==> src/rtl/pwm_pkg.sv <==
// Shared definitions for the PWM dead-time stage: FSM state encoding and default widths.
package pwm_pkg;

  localparam int DT_BITS_DEFAULT = 8;

  typedef logic [2:0] state_t;

  localparam state_t S_OFF  = 3'd0;
  localparam state_t S_LO   = 3'd1;
  localparam state_t S_DT_H = 3'd2;
  localparam state_t S_HI   = 3'd3;
  localparam state_t S_DT_L = 3'd4;

endpackage

==> src/rtl/pwm_dt_counter.sv <==
// Dead-interval counter: load latches the length and restarts the count; done flags the
// last cycle of the interval (count == length-1).
module pwm_dt_counter
  import pwm_pkg::*;
#(
  parameter int DT_BITS = DT_BITS_DEFAULT
) (
  input  logic               clk,
  input  logic               reset,
  input  logic               load,
  input  logic [DT_BITS-1:0] length,
  output logic               done,
  output logic               active
);

  localparam logic [DT_BITS-1:0] ONE = {{(DT_BITS-1){1'b0}}, 1'b1};

  logic [DT_BITS-1:0] count;
  logic [DT_BITS-1:0] lat;

  assign done = active && (count == (lat - ONE));

  // Count stops on completion, so it never wraps.
  always_ff @(posedge clk) begin
    if (reset) begin
      count  <= '0;
      lat    <= '0;
      active <= 1'b0;
    end else if (load) begin
      count  <= '0;
      lat    <= length;
      active <= 1'b1;
    end else if (done) begin
      active <= 1'b0;
    end else if (active) begin
      count <= count + ONE;
    end else begin
      count <= count;
    end
  end

endmodule

==> src/rtl/pwm_deadtime_gen.sv <==
// Complementary half-bridge gate driver with programmable dead time.
// Optional fault latch enabled by defining PWM_DT_FAULT_LATCH_EN.
module pwm_deadtime_gen
  import pwm_pkg::*;
#(
  parameter int DT_BITS = DT_BITS_DEFAULT
) (
  input  logic               clk,
  input  logic               reset,
  input  logic               enable,
  input  logic               pwm_in,
  input  logic [DT_BITS-1:0] dead_time,
  output logic               pwm_hi,
  output logic               pwm_lo,
  output logic               dt_active
`ifdef PWM_DT_FAULT_LATCH_EN
  ,
  input  logic               fault,
  input  logic               fault_clr,
  output logic               fault_latched
`endif
);

  state_t state;
  state_t nxt;
  logic   pwm_q;
  logic   load;
  logic   dt_zero;
  logic   cnt_done;
  logic   cnt_active;
  logic   halt;

`ifdef PWM_DT_FAULT_LATCH_EN
  logic fault_m;
  logic fault_s;

  // Two-flop synchronizer and sticky fault latch; clear only once the fault is gone.
  always_ff @(posedge clk) begin
    if (reset) begin
      fault_m       <= 1'b0;
      fault_s       <= 1'b0;
      fault_latched <= 1'b0;
    end else begin
      fault_m <= fault;
      fault_s <= fault_m;
      if (fault_s) begin
        fault_latched <= 1'b1;
      end else if (fault_clr) begin
        fault_latched <= 1'b0;
      end else begin
        fault_latched <= fault_latched;
      end
    end
  end

  assign halt = fault_s | fault_latched;
`else
  assign halt = 1'b0;
`endif

  assign dt_zero = (dead_time == '0);

  pwm_dt_counter #(.DT_BITS(DT_BITS)) u_cnt (
    .clk    (clk),
    .reset  (reset),
    .load   (load),
    .length (dead_time),
    .done   (cnt_done),
    .active (cnt_active)
  );

  // Next-state logic; a zero dead time bypasses the dead states entirely.
  always_comb begin
    nxt = state;
    if (!enable || halt) begin
      nxt = S_OFF;
    end else begin
      case (state)
        S_OFF:   nxt = pwm_q ? (dt_zero ? S_HI : S_DT_H) : (dt_zero ? S_LO : S_DT_L);
        S_LO:    nxt = pwm_q ? (dt_zero ? S_HI : S_DT_H) : S_LO;
        S_HI:    nxt = pwm_q ? S_HI : (dt_zero ? S_LO : S_DT_L);
        S_DT_H: begin
          if (!pwm_q)                       nxt = S_LO;
          else if (cnt_active && cnt_done) nxt = S_HI;
          else                              nxt = S_DT_H;
        end
        S_DT_L: begin
          if (pwm_q)                        nxt = S_HI;
          else if (cnt_active && cnt_done) nxt = S_LO;
          else                              nxt = S_DT_L;
        end
        default: nxt = S_OFF;
      endcase
    end
  end

  assign load = ((nxt == S_DT_H) || (nxt == S_DT_L)) && (nxt != state);

  // State, input sample and outputs decoded from next state so they change with the state.
  always_ff @(posedge clk) begin
    if (reset) begin
      state     <= S_OFF;
      pwm_q     <= 1'b0;
      pwm_hi    <= 1'b0;
      pwm_lo    <= 1'b0;
      dt_active <= 1'b0;
    end else begin
      state     <= nxt;
      pwm_q     <= pwm_in;
      pwm_hi    <= (nxt == S_HI);
      pwm_lo    <= (nxt == S_LO);
      dt_active <= (nxt == S_DT_H) || (nxt == S_DT_L);
    end
  end

endmodule

==> config.mk <==
export PLATFORM = ihp-sg13g2
export DESIGN_NAME = pwm_deadtime_gen
export DESIGN_NICKNAME = d
export VERILOG_FILES = /design/src/rtl/pwm_pkg.sv /design/src/rtl/pwm_dt_counter.sv /design/src/rtl/pwm_deadtime_gen.sv
export SDC_FILE = /design/constraint.sdc
export NUM_CORES = 1
export LEC_CHECK = 0
export BUFFER_PORTS_ARGS = -buffer_cell sg13g2_buf_2
export CAP_MARGIN = 20
export CORE_UTILIZATION = 50
export CTS_BUF_LIST = sg13g2_buf_8
export DETAILED_ROUTE_END_ITERATION = 8
export HOLD_SLACK_MARGIN = 0.02
export PLACE_DENSITY = 0.72
export SYNTH_ARGS = -nofsm -noshare
export SYNTH_HDL_FRONTEND = slang
export SYNTH_SLANG_ARGS = --single-unit
==> constraint.sdc <==
create_clock -name clk -period 1.8 [get_ports clk]
set_clock_uncertainty 0.15 [all_clocks]
set_input_delay 0.09 -clock clk [delete_from_list [all_inputs] [get_ports clk]]
set_output_delay 0.09 -clock clk [all_outputs]
set_load 0.005 [all_outputs]
# After elaboration in Yosys (flattened, before gate mapping)
# Cells that the tools add are included.
[totals]
word_cells = 43
input_bits = 12
output_inout_bits = 3
ff_bits = 24
[op_classes]
eq_ne = 10
n_reduce_logical = 9
n_addsub = 2
bitwise = 1
n_mux = 13
[ops]
columns = ["op", "n"]
rows = [
  ["$mux 3", 6],
  ["$pmux 3 s5", 1],
  ["$eq 3x2->1 const B", 4],
  ["$add 8x1->8 const B", 1],
  ["$eq 8x8->1", 1],
  ["$logic_not 8->1", 1],
  ["$sub 8x1->8 const B", 1],
  ["$eq 3x1->1 const B", 2],
  ["$eq 3x3->1 const B", 2],
  ["$mux 1", 4],
  ["$mux 2", 2],
  ["$logic_and 1x1->1", 3],
  ["$logic_not 3->1", 1],
  ["$ne 3x3->1", 1],
  ["$reduce_and 2->1", 1],
  ["$reduce_bool 2->1", 1],
  ["$reduce_or 2->1", 1],
  ["$logic_or 1x1->1", 1],
  ["$not 1->1", 1],
]

# Logic depth before layout (Yosys ltp)
# Gate-level depths: netlist of the first run.
[depth]
depth_word = 12
ltp_mapped = 7
ltp_nobuf = 6

# Cells and area by module
# Synthesis of the first run repeated with hierarchy kept, for this count alone.
[hier_totals]
cells_unflattened = 178
area_unflattened_um2 = 2799.4
[modules_own_cells]
columns = ["module", "instances", "seq_area_each_um2", "area_each_um2", "cells_each"]
rows = [
  ["pwm_dt_counter", 1, 832.8, 1912.4, 117],
  ["pwm_deadtime_gen", 1, 342.9, 887.0, 61],
]

# Least setup slack after synthesis of the first run
# OpenSTA, ideal clock, no wires.
[synth_timing]
path_type = "reg-to-reg"
from = "register u_cnt.lat[0]"
to = "register u_cnt.count[0]"
synth_period_minus_slack_ns = 1.461
slack_ns = 0.339
setup_time_ns = 0.122
stages_incl_launch_ff = 7
required_time_ns = 1.528
t_arrival_ns = 1.189
n_path_buf = 0
path_cell_list = "dfrbpq_1 or4_2 xnor2_1 nand3_1 or3_2 o21ai_1 mux2_1"
[synth_via]
elab_chain_len = 12
word_cells_on_any_way = 18
cone_classes = "add/sub (1); eq/ne (4); mux (6); bitwise (1); reduce/logical (6)"
[synth_lines]
columns = ["item", "line_no", "text"]
rows = [
  ["start: declaration", "pwm_dt_counter.sv:19", "logic [DT_BITS-1:0] lat;"],
  ["start signal: assignment", "pwm_dt_counter.sv:31", "lat <= length;"],
  ["$sub 8x1->8 *", "pwm_dt_counter.sv:21", "assign done = active && (count == (lat - ONE));"],
  ["$eq 8x8->1 *", "pwm_dt_counter.sv:21", ""],
  ["$logic_and 1x1->1 *", "pwm_dt_counter.sv:21", ""],
  ["$logic_and 1x1->1", "pwm_deadtime_gen.sv:84, pwm_deadtime_gen.sv:89", ""],
  ["$mux 3 or $mux 1 (tied branches)", "pwm_deadtime_gen.sv:89, pwm_deadtime_gen.sv:84", ""],
  ["$mux 3 or $mux 2 (tied branches)", "pwm_deadtime_gen.sv:88, pwm_deadtime_gen.sv:83", ""],
  ["$pmux 3 s5", "pwm_deadtime_gen.sv:78", "case (state)"],
  ["$mux 3", "pwm_deadtime_gen.sv:75", "if (!enable || halt) begin"],
  ["$eq 3x2->1 or $eq 3x3->1 (tied branches)", "pwm_deadtime_gen.sv:97", "assign load = ((nxt == S_DT_H) || (nxt == S_DT_L)) && (nxt != state);"],
  ["$logic_or 1x1->1", "pwm_deadtime_gen.sv:97", ""],
  ["$logic_and 1x1->1", "pwm_deadtime_gen.sv:97", ""],
  ["$reduce_or 2->1 (no line)", "n/a", ""],
  ["end signal: assignment", "pwm_dt_counter.sv:36", "count <= count + ONE;"],
  ["end signal: assignment", "pwm_dt_counter.sv:38", "count <= count;"],
  ["end: declaration", "pwm_dt_counter.sv:18", "logic [DT_BITS-1:0] count;"],
]
# Every way passes the cells marked *; elsewhere a longest branch is shown, timed or not.
# A chain may end at the register's enable or synchronous reset.

# Final worst setup path of the first run
# Same ends and word-level chain as after synthesis.

==> reports/results.txt, run 1 <==
Hold WC Path Type -> in2reg
WL final -> 4200 µm
Rows -> 18
Final hold vios -> 0
Worst slew margin -> 87.7%
Metal4 usage -> 0%
CTS root buf -> buf_8
Cells after Synth -> 161
Die area -> 11700 µm²
Crit-path max cell delay -> 0.31 ns
Worst Tran Pin Value -> 0.309 ns
Tmin final -> 1.60 ns
Synthesis Warnings -> 1
Drt pass-1 iters -> 4
Max-fanout violation count -> 0
Worst skew pair latency -> 0.14 ns
Switch share -> 16.9%
Crit Path Category -> reg2reg
Fraction of layout cells with a size suffix above 1 -> 13.7%
CTS max path bufs -> 2
Most used routing layer -> Metal2
CTS tree -> done
Total GRT Usage -> 5.49%
Metal3 usage -> 8.53%
Starting density of the core -> 54.2%
#FFs+latches synth -> 24
CTS clock-pin slew for the worst setup and hold paths -> 0.03 ns
CP Max Fanout -> 5
Setup crit end kind -> flip-flop
TAP cells -> 0
# port buffers -> 14
Post-layout instance area -> 3100 µm²
Final setup viols -> 0
Detailed-route via count -> 1173
VDD IR-drop max -> 3.22 mV
First-pass GRT wire length -> 7360 µm
Initial DRC count -> 75
Post-synthesis area per instance -> 16.6 µm²
Leakage -> 125 nW
NetSw -> 208 µW
Logic pwr share -> 11.2%
Width of the chip -> 108 µm
Clock network fraction of total power -> 26.7%
H-tree levels -> 2
Reg2reg end -> u_cnt.count[0]$_SDFFE_PP0P_
Power Internal -> 1.02 mW
GRT overflow -> 0
Fmax -> 0.627 GHz
Top Ports -> 15
Startpoint Class -> flip-flop
Layout net count -> 218
Final period util -> 88.6%
Wire length per cell -> 20.6 µm
DRC violation count after routing -> 0
Critical Path RT -> 1.67 ns
Area Overhead vs Synth -> 16.0%
Final setup TNS -> 0 ns
Endpoint, Worst Hold -> u_cnt.lat[2]$_SDFFE_PP0P_
Antenna diodes -> 0
Slew Limit Fails -> 0
GPL Wtd Cong -> 0.480
DR vias/cell -> 5.75
Library cells used by synthesis -> 34
Max_cap viols -> 0
Hold path depth -> 3
GR Util Metal2 -> 14.2%
CP max-delay cell -> or4_2
Seq/Total Area, Yosys -> 44.0%
Fillers -> 271
Initial antenna violation count -> 0
Post-cts sizing count -> 0
Largest net degree at the start of global routing -> 9
Most frequent cells in the layout -> dfrbpq_1 (24), tiehi (24), mux2_1 (18)
CTS buffer count -> 5
Reg power frac -> 62.1%
Core area -> 4930 µm²
Hold Path Origin -> dead_time[2]
PD cells -> 397 nW/µm²
Critical path arrival -> 1.47 ns
Clock tree sinks -> 24
Critical-path cell list -> or4_2, nor4_2, xnor2_1, or3_2, o21ai_1, mux2_1
Vias in the first global route -> 1233
RSZ-0062 raised after global routing -> no
Worst R2R Path Depth -> 6
Placed Instance Area -> 2950 µm²
Die Ht -> 108 µm
Status -> finished, final reports clean
Post-Syn Area -> 2670 µm²
R2R Setup Slk -> 0.20 ns
Remaining antenna violation count after routing -> 0
RR Startpoint -> u_cnt.lat[0]$_SDFFE_PP0P_
HPWL Detailed -> 3410 µm
routing by layer:
metal / up-vias / wire length, µm
Metal1: 645 / -
Metal2: 511 / 2250
Metal3: 17 / 1850
Metal4: 0 / 98
Metal5: - / 0
kinds of logic after synthesis:
| group | synth area share [%] |
|---|---|
| AO/OA/AOI/OAI | 9.43 |
| buffers and inverters | 2.71 |
| multiplexers | 13.0 |
| AND/OR/NAND/NOR | 26.3 |
| XOR/XNOR | 4.34 |
| flip-flops | 44.0 |
| other | 0.271 |
worst max-delay path by stage:
stage | from | endpoint
2_1_floorplan | u_cnt.lat[0]$_SDFFE_PP0P_ | u_cnt.count[0]$_SDFFE_PP0P_
3_3_place_gp | u_cnt.lat[0]$_SDFFE_PP0P_ | u_cnt.count[0]$_SDFFE_PP0P_
3_5_place_dp | u_cnt.lat[0]$_SDFFE_PP0P_ | u_cnt.count[0]$_SDFFE_PP0P_
4_1_cts | u_cnt.lat[0]$_SDFFE_PP0P_ | u_cnt.count[0]$_SDFFE_PP0P_
5_1_grt | u_cnt.lat[0]$_SDFFE_PP0P_ | u_cnt.count[0]$_SDFFE_PP0P_
6_report | u_cnt.lat[0]$_SDFFE_PP0P_ | u_cnt.count[0]$_SDFFE_PP0P_
sequential cells by signal, summed over array words and instances, names as in the netlist:
name and count:
dt_active 1, pwm_hi 1, pwm_lo 1, pwm_q 1, state 3, u_cnt.active 1, u_cnt.count 8, u_cnt.lat 8
per-stage QoR:
stage               setup slack (ns)  total power, mW  hold WS (ns)  util, %  cells
finish                         0.205             1.23        0.0675     62.9    204
global route                  0.0999             1.28        0.0720     62.9    204
CTS                            0.208             1.24        0.0617     62.9    204
detailed placement             0.239            0.903        0.0953     59.9    197
global placement               0.294            0.898        0.0961     59.9    197
floorplan                      0.339            0.875      -0.00728        -    184
layout make-up:
type / instances / area, µm² / share of cell area [%]
flip-flops and latches: 24 / 1180 / 37.9
multi-input cells: 126 / 1420 / 45.7
repair buffers: 20 / 189 / 6.08
tie cells: 24 / 174 / 5.61
clock buffers: 5 / 118 / 3.80
inverters: 5 / 27.2 / 0.877
what timing repair did:
item,4_1_cts,5_1_grt
setup buffers,0,0
endpoints found under the hold margin,6,0
hold buffers,2,0
worst max-delay path, delay by kind of cell (launching register included):
family                    cells  cell delay [ns]
DFF                           1             0.20
muxes                         1             0.19
xor gates and xnor gates      1             0.13
and+or+nand+nor               3             0.67
AOI/OAI and AO/OA             1             0.15
cells in the mapped netlist:
library cell	instances	area [µm²]
a21oi_1	15	136
a21oi_2	1	14.5
a221oi_1	2	29.0
and2_1	11	99.8
and3_1	1	12.7
and4_1	2	29.0
buf_1	3	21.8
buf_2	1	9.07
buf_4	1	14.5
dfrbpq_1	24	1180
inv_1	5	27.2
mux2_1	18	327
mux2_2	1	20.0
nand2_1	8	58.1
nand2_2	1	10.9
nand2b_1	1	9.07
nand3_1	3	27.2
nand3b_1	1	12.7
nand4_1	2	21.8
nor2_1	13	94.3
nor2_2	1	10.9
nor2b_1	15	136
nor3_1	1	9.07
nor3_2	2	32.7
nor4_1	4	43.5
nor4_2	1	21.8
o21ai_1	8	72.6
or2_1	2	18.1
or3_1	2	25.4
or3_2	1	14.5
or4_2	1	16.3
tiehi	1	7.26
xnor2_1	5	72.6
xor2_1	3	43.5
power by group through the flow:
stage          sequential [mW]  combinational, mW  clock [mW]
3_3_place_gp             0.769              0.129           0
5_1_grt                  0.766              0.154       0.359
3_5_place_dp             0.770              0.133           0
2_1_floorplan            0.766              0.110           0
4_1_cts                  0.764              0.137       0.343
6_report                 0.764              0.138       0.329
No activity file was read; power rests on OpenSTA's default activity.
==> inputs of run 2 (changes only) <==
- CORE_UTILIZATION: 50 -> 25
- PLACE_DENSITY: 0.72 -> 0.42
==> run 2 against run 1 <==
Via count is 2.1% lower; global-route usage fell by 1.9 points; largest power group unchanged; register-to-register slack about the same; first-iteration DRC count is 33% lower; cell count did not move; clock-buffer cell count did not move; die area grew 64%; non-clock buffer count is the same; sequential share of layout area unchanged; largest cell class unchanged; fmax grew 0.49%; worst hold slack worse by 0.0082 ns.
==> reports/results.txt, run 2 (synthesis results as in run 1) <==
Starting density of the core -> 26.5% (-28 points)
Width of the chip -> 138 µm (+28%)
RSZ-0062 raised after global routing -> no
Drt pass-1 iters -> 4 (unchanged)
CTS clock-pin slew for the worst setup and hold paths -> 0.03 ns (about the same)
Setup bufs post-CTS -> 0 (unchanged)
Final period util -> 88.2% (-0.43 points)
Design Power -> 1.24 mW (+0.69%)
Area Overhead vs Synth -> 16.0% (unchanged)
Wire length per cell -> 22.8 µm (+11%)
Most frequent cells in the layout -> dfrbpq_1 (24), tiehi (24), mux2_1 (18)
Clock tree sinks -> 24 (unchanged)
GRT overflow -> 0 (unchanged)
Initial antenna violation count -> 0 (unchanged)
Antenna diodes -> 0 (unchanged)
Total GRT Usage -> 3.55% (-1.9 points)
H-tree levels -> 2 (unchanged)
Slew Limit Fails -> 0 (unchanged)
Detailed-route via count -> 1148 (-2.1%)
Top Ports -> 15 (unchanged)
Fillers -> 706 (+160%)
Crit path buf inv count -> 0 (unchanged)
Cts hold-fix bufs -> 2 (unchanged)
VDD IR-drop max -> 3.14 mV (-2.5%)
Worst slew margin -> 88.4% (+0.75 points)
Fraction of layout cells with a size suffix above 1 -> 13.7% (unchanged)
Startpoint Class -> flip-flop
Layout net count -> 218 (unchanged)
Rows -> 26 (+8)
Regs by FF count -> u_cnt.count: 8 flops, u_cnt.lat: 8 flops, state: 3 flops
CTS buffer count -> 5 (unchanged)
WL final -> 4650 µm (+11%)
HPWL Detailed -> 3660 µm (+7.5%)
# port buffers -> 14 (unchanged)
CTS root buf -> buf_8
Hold_ws -> 0.0593 ns (-0.00817 ns)
Family with the most delay on the worst path -> simple AND/OR/NAND/NOR gates
Critical path arrival -> 1.43 ns (-0.04 ns)
Remaining antenna violation count after routing -> 0 (unchanged)
Critical-path cell list -> or4_2, nor4_2, xnor2_1, nor3_2, nand2_2, a221oi_1
Fmax -> 0.630 GHz (+0.49%)
Die area -> 19200 µm² (+64%)
Pre-CTS WS -> 0.177 ns (-0.0617 ns)
Status -> finished, final reports clean
GPL Wtd Cong -> 0.472 (-1.7%)
Final hold vios -> 0 (unchanged)
Vias in the first global route -> 1249 (+1.3%)
DR vias/cell -> 5.63 (-2.1%)
Worst Setup Slack, final -> 0.213 ns (+0.00778 ns)
Post-layout instance area -> 3100 µm² (unchanged)
Initial DRC count -> 50 (-33%)
TAP cells -> 0 (unchanged)
Crit Path Category -> reg2reg
Core area -> 10100 µm² (+100%)
Critical Path RT -> 1.65 ns (-0.02 ns)
CP Max Fanout -> 7 (+2)
Crit-path max cell delay -> 0.31 ns (about the same)
First-pass GRT wire length -> 7740 µm (+5.2%)
Setup crit end kind -> flip-flop
CTS max path bufs -> 2 (unchanged)
Max-fanout violation count -> 0 (unchanged)
Worst skew pair latency -> 0.14 ns (about the same)
CP max-delay cell -> or4_2
CTS tree -> done
Post-cts sizing count -> 0 (unchanged)
Final setup viols -> 0 (unchanged)
Die Ht -> 138 µm (+28%)
Placed Instance Area -> 2950 µm² (unchanged)
Max_cap viols -> 0 (unchanged)
Hold WC Path Type -> in2reg
Largest net degree at the start of global routing -> 9 (unchanged)
PD cells -> 399 nW/µm² (+0.69%)
Leakage -> 443 nW (+250%)
DRC violation count after routing -> 0 (unchanged)
Tmin final -> 1.59 ns (-0.00778 ns)
Worst Tran Pin Value -> 0.290 ns (-0.0187 ns)
Final setup TNS -> 0 ns (unchanged)
## run 2: cell counts in the layout (fill, tap and decap cells not counted)
No cell type changed its count.
## run 2: metal layers
| metal | vias up | track usage [%] | wire length, µm |
|---|---|---|---|
| Metal1 | 642 | - | - |
| Metal2 | 496 | 9.12 | 2640 |
| Metal3 | 10 | 5.51 | 1960 |
| Metal4 | 0 | 0 | 60 |
| Metal5 | - | 0 | 0 |
## run 2: worst register-to-register path: stages (launching register included)
cell      delay (ns)
dfrbpq_1        0.21
or4_2           0.31
nor4_2          0.14
xnor2_1         0.12
nor3_2          0.23
nand2_2         0.14
a221oi_1        0.16
## run 2: layout make-up
type / count / area, µm² / area share, %
multi-input combinational: 126 / 1420 / 45.7
timing repair buffer: 20 / 189 / 6.08
sequential: 24 / 1180 / 37.9
inverter: 5 / 27.2 / 0.877
clock buffer: 5 / 118 / 3.80
tie: 24 / 174 / 5.61
## run 2: worst paths after layout
path                                                 from                         to  slack [ns]  cells after the start
worst max-delay path            u_cnt.lat[0]$_SDFFE_PP0P_          pwm_lo$_SDFF_PP0_        0.21                      6
worst min-delay path                               enable  u_cnt.active$_SDFFE_PP0P_        0.06                      3
worst max register to register  u_cnt.lat[0]$_SDFFE_PP0P_          pwm_lo$_SDFF_PP0_        0.21                      6
worst min register to register  u_cnt.active$_SDFFE_PP0P_  u_cnt.active$_SDFFE_PP0P_        0.24                      2
## run 2: through the flow
step	instances	util (%)
after floorplan	184	-
after global placement	197	29.2
after detailed placement	197	29.2
after CTS	204	30.7
after global routing	204	30.7
final	204	30.7
## run 2: power by group
group	switching, mW	internal, mW	total [mW]
sequential	0.0158	0.749	0.765
combinational	0.0699	0.0681	0.138
clock	0.131	0.205	0.336
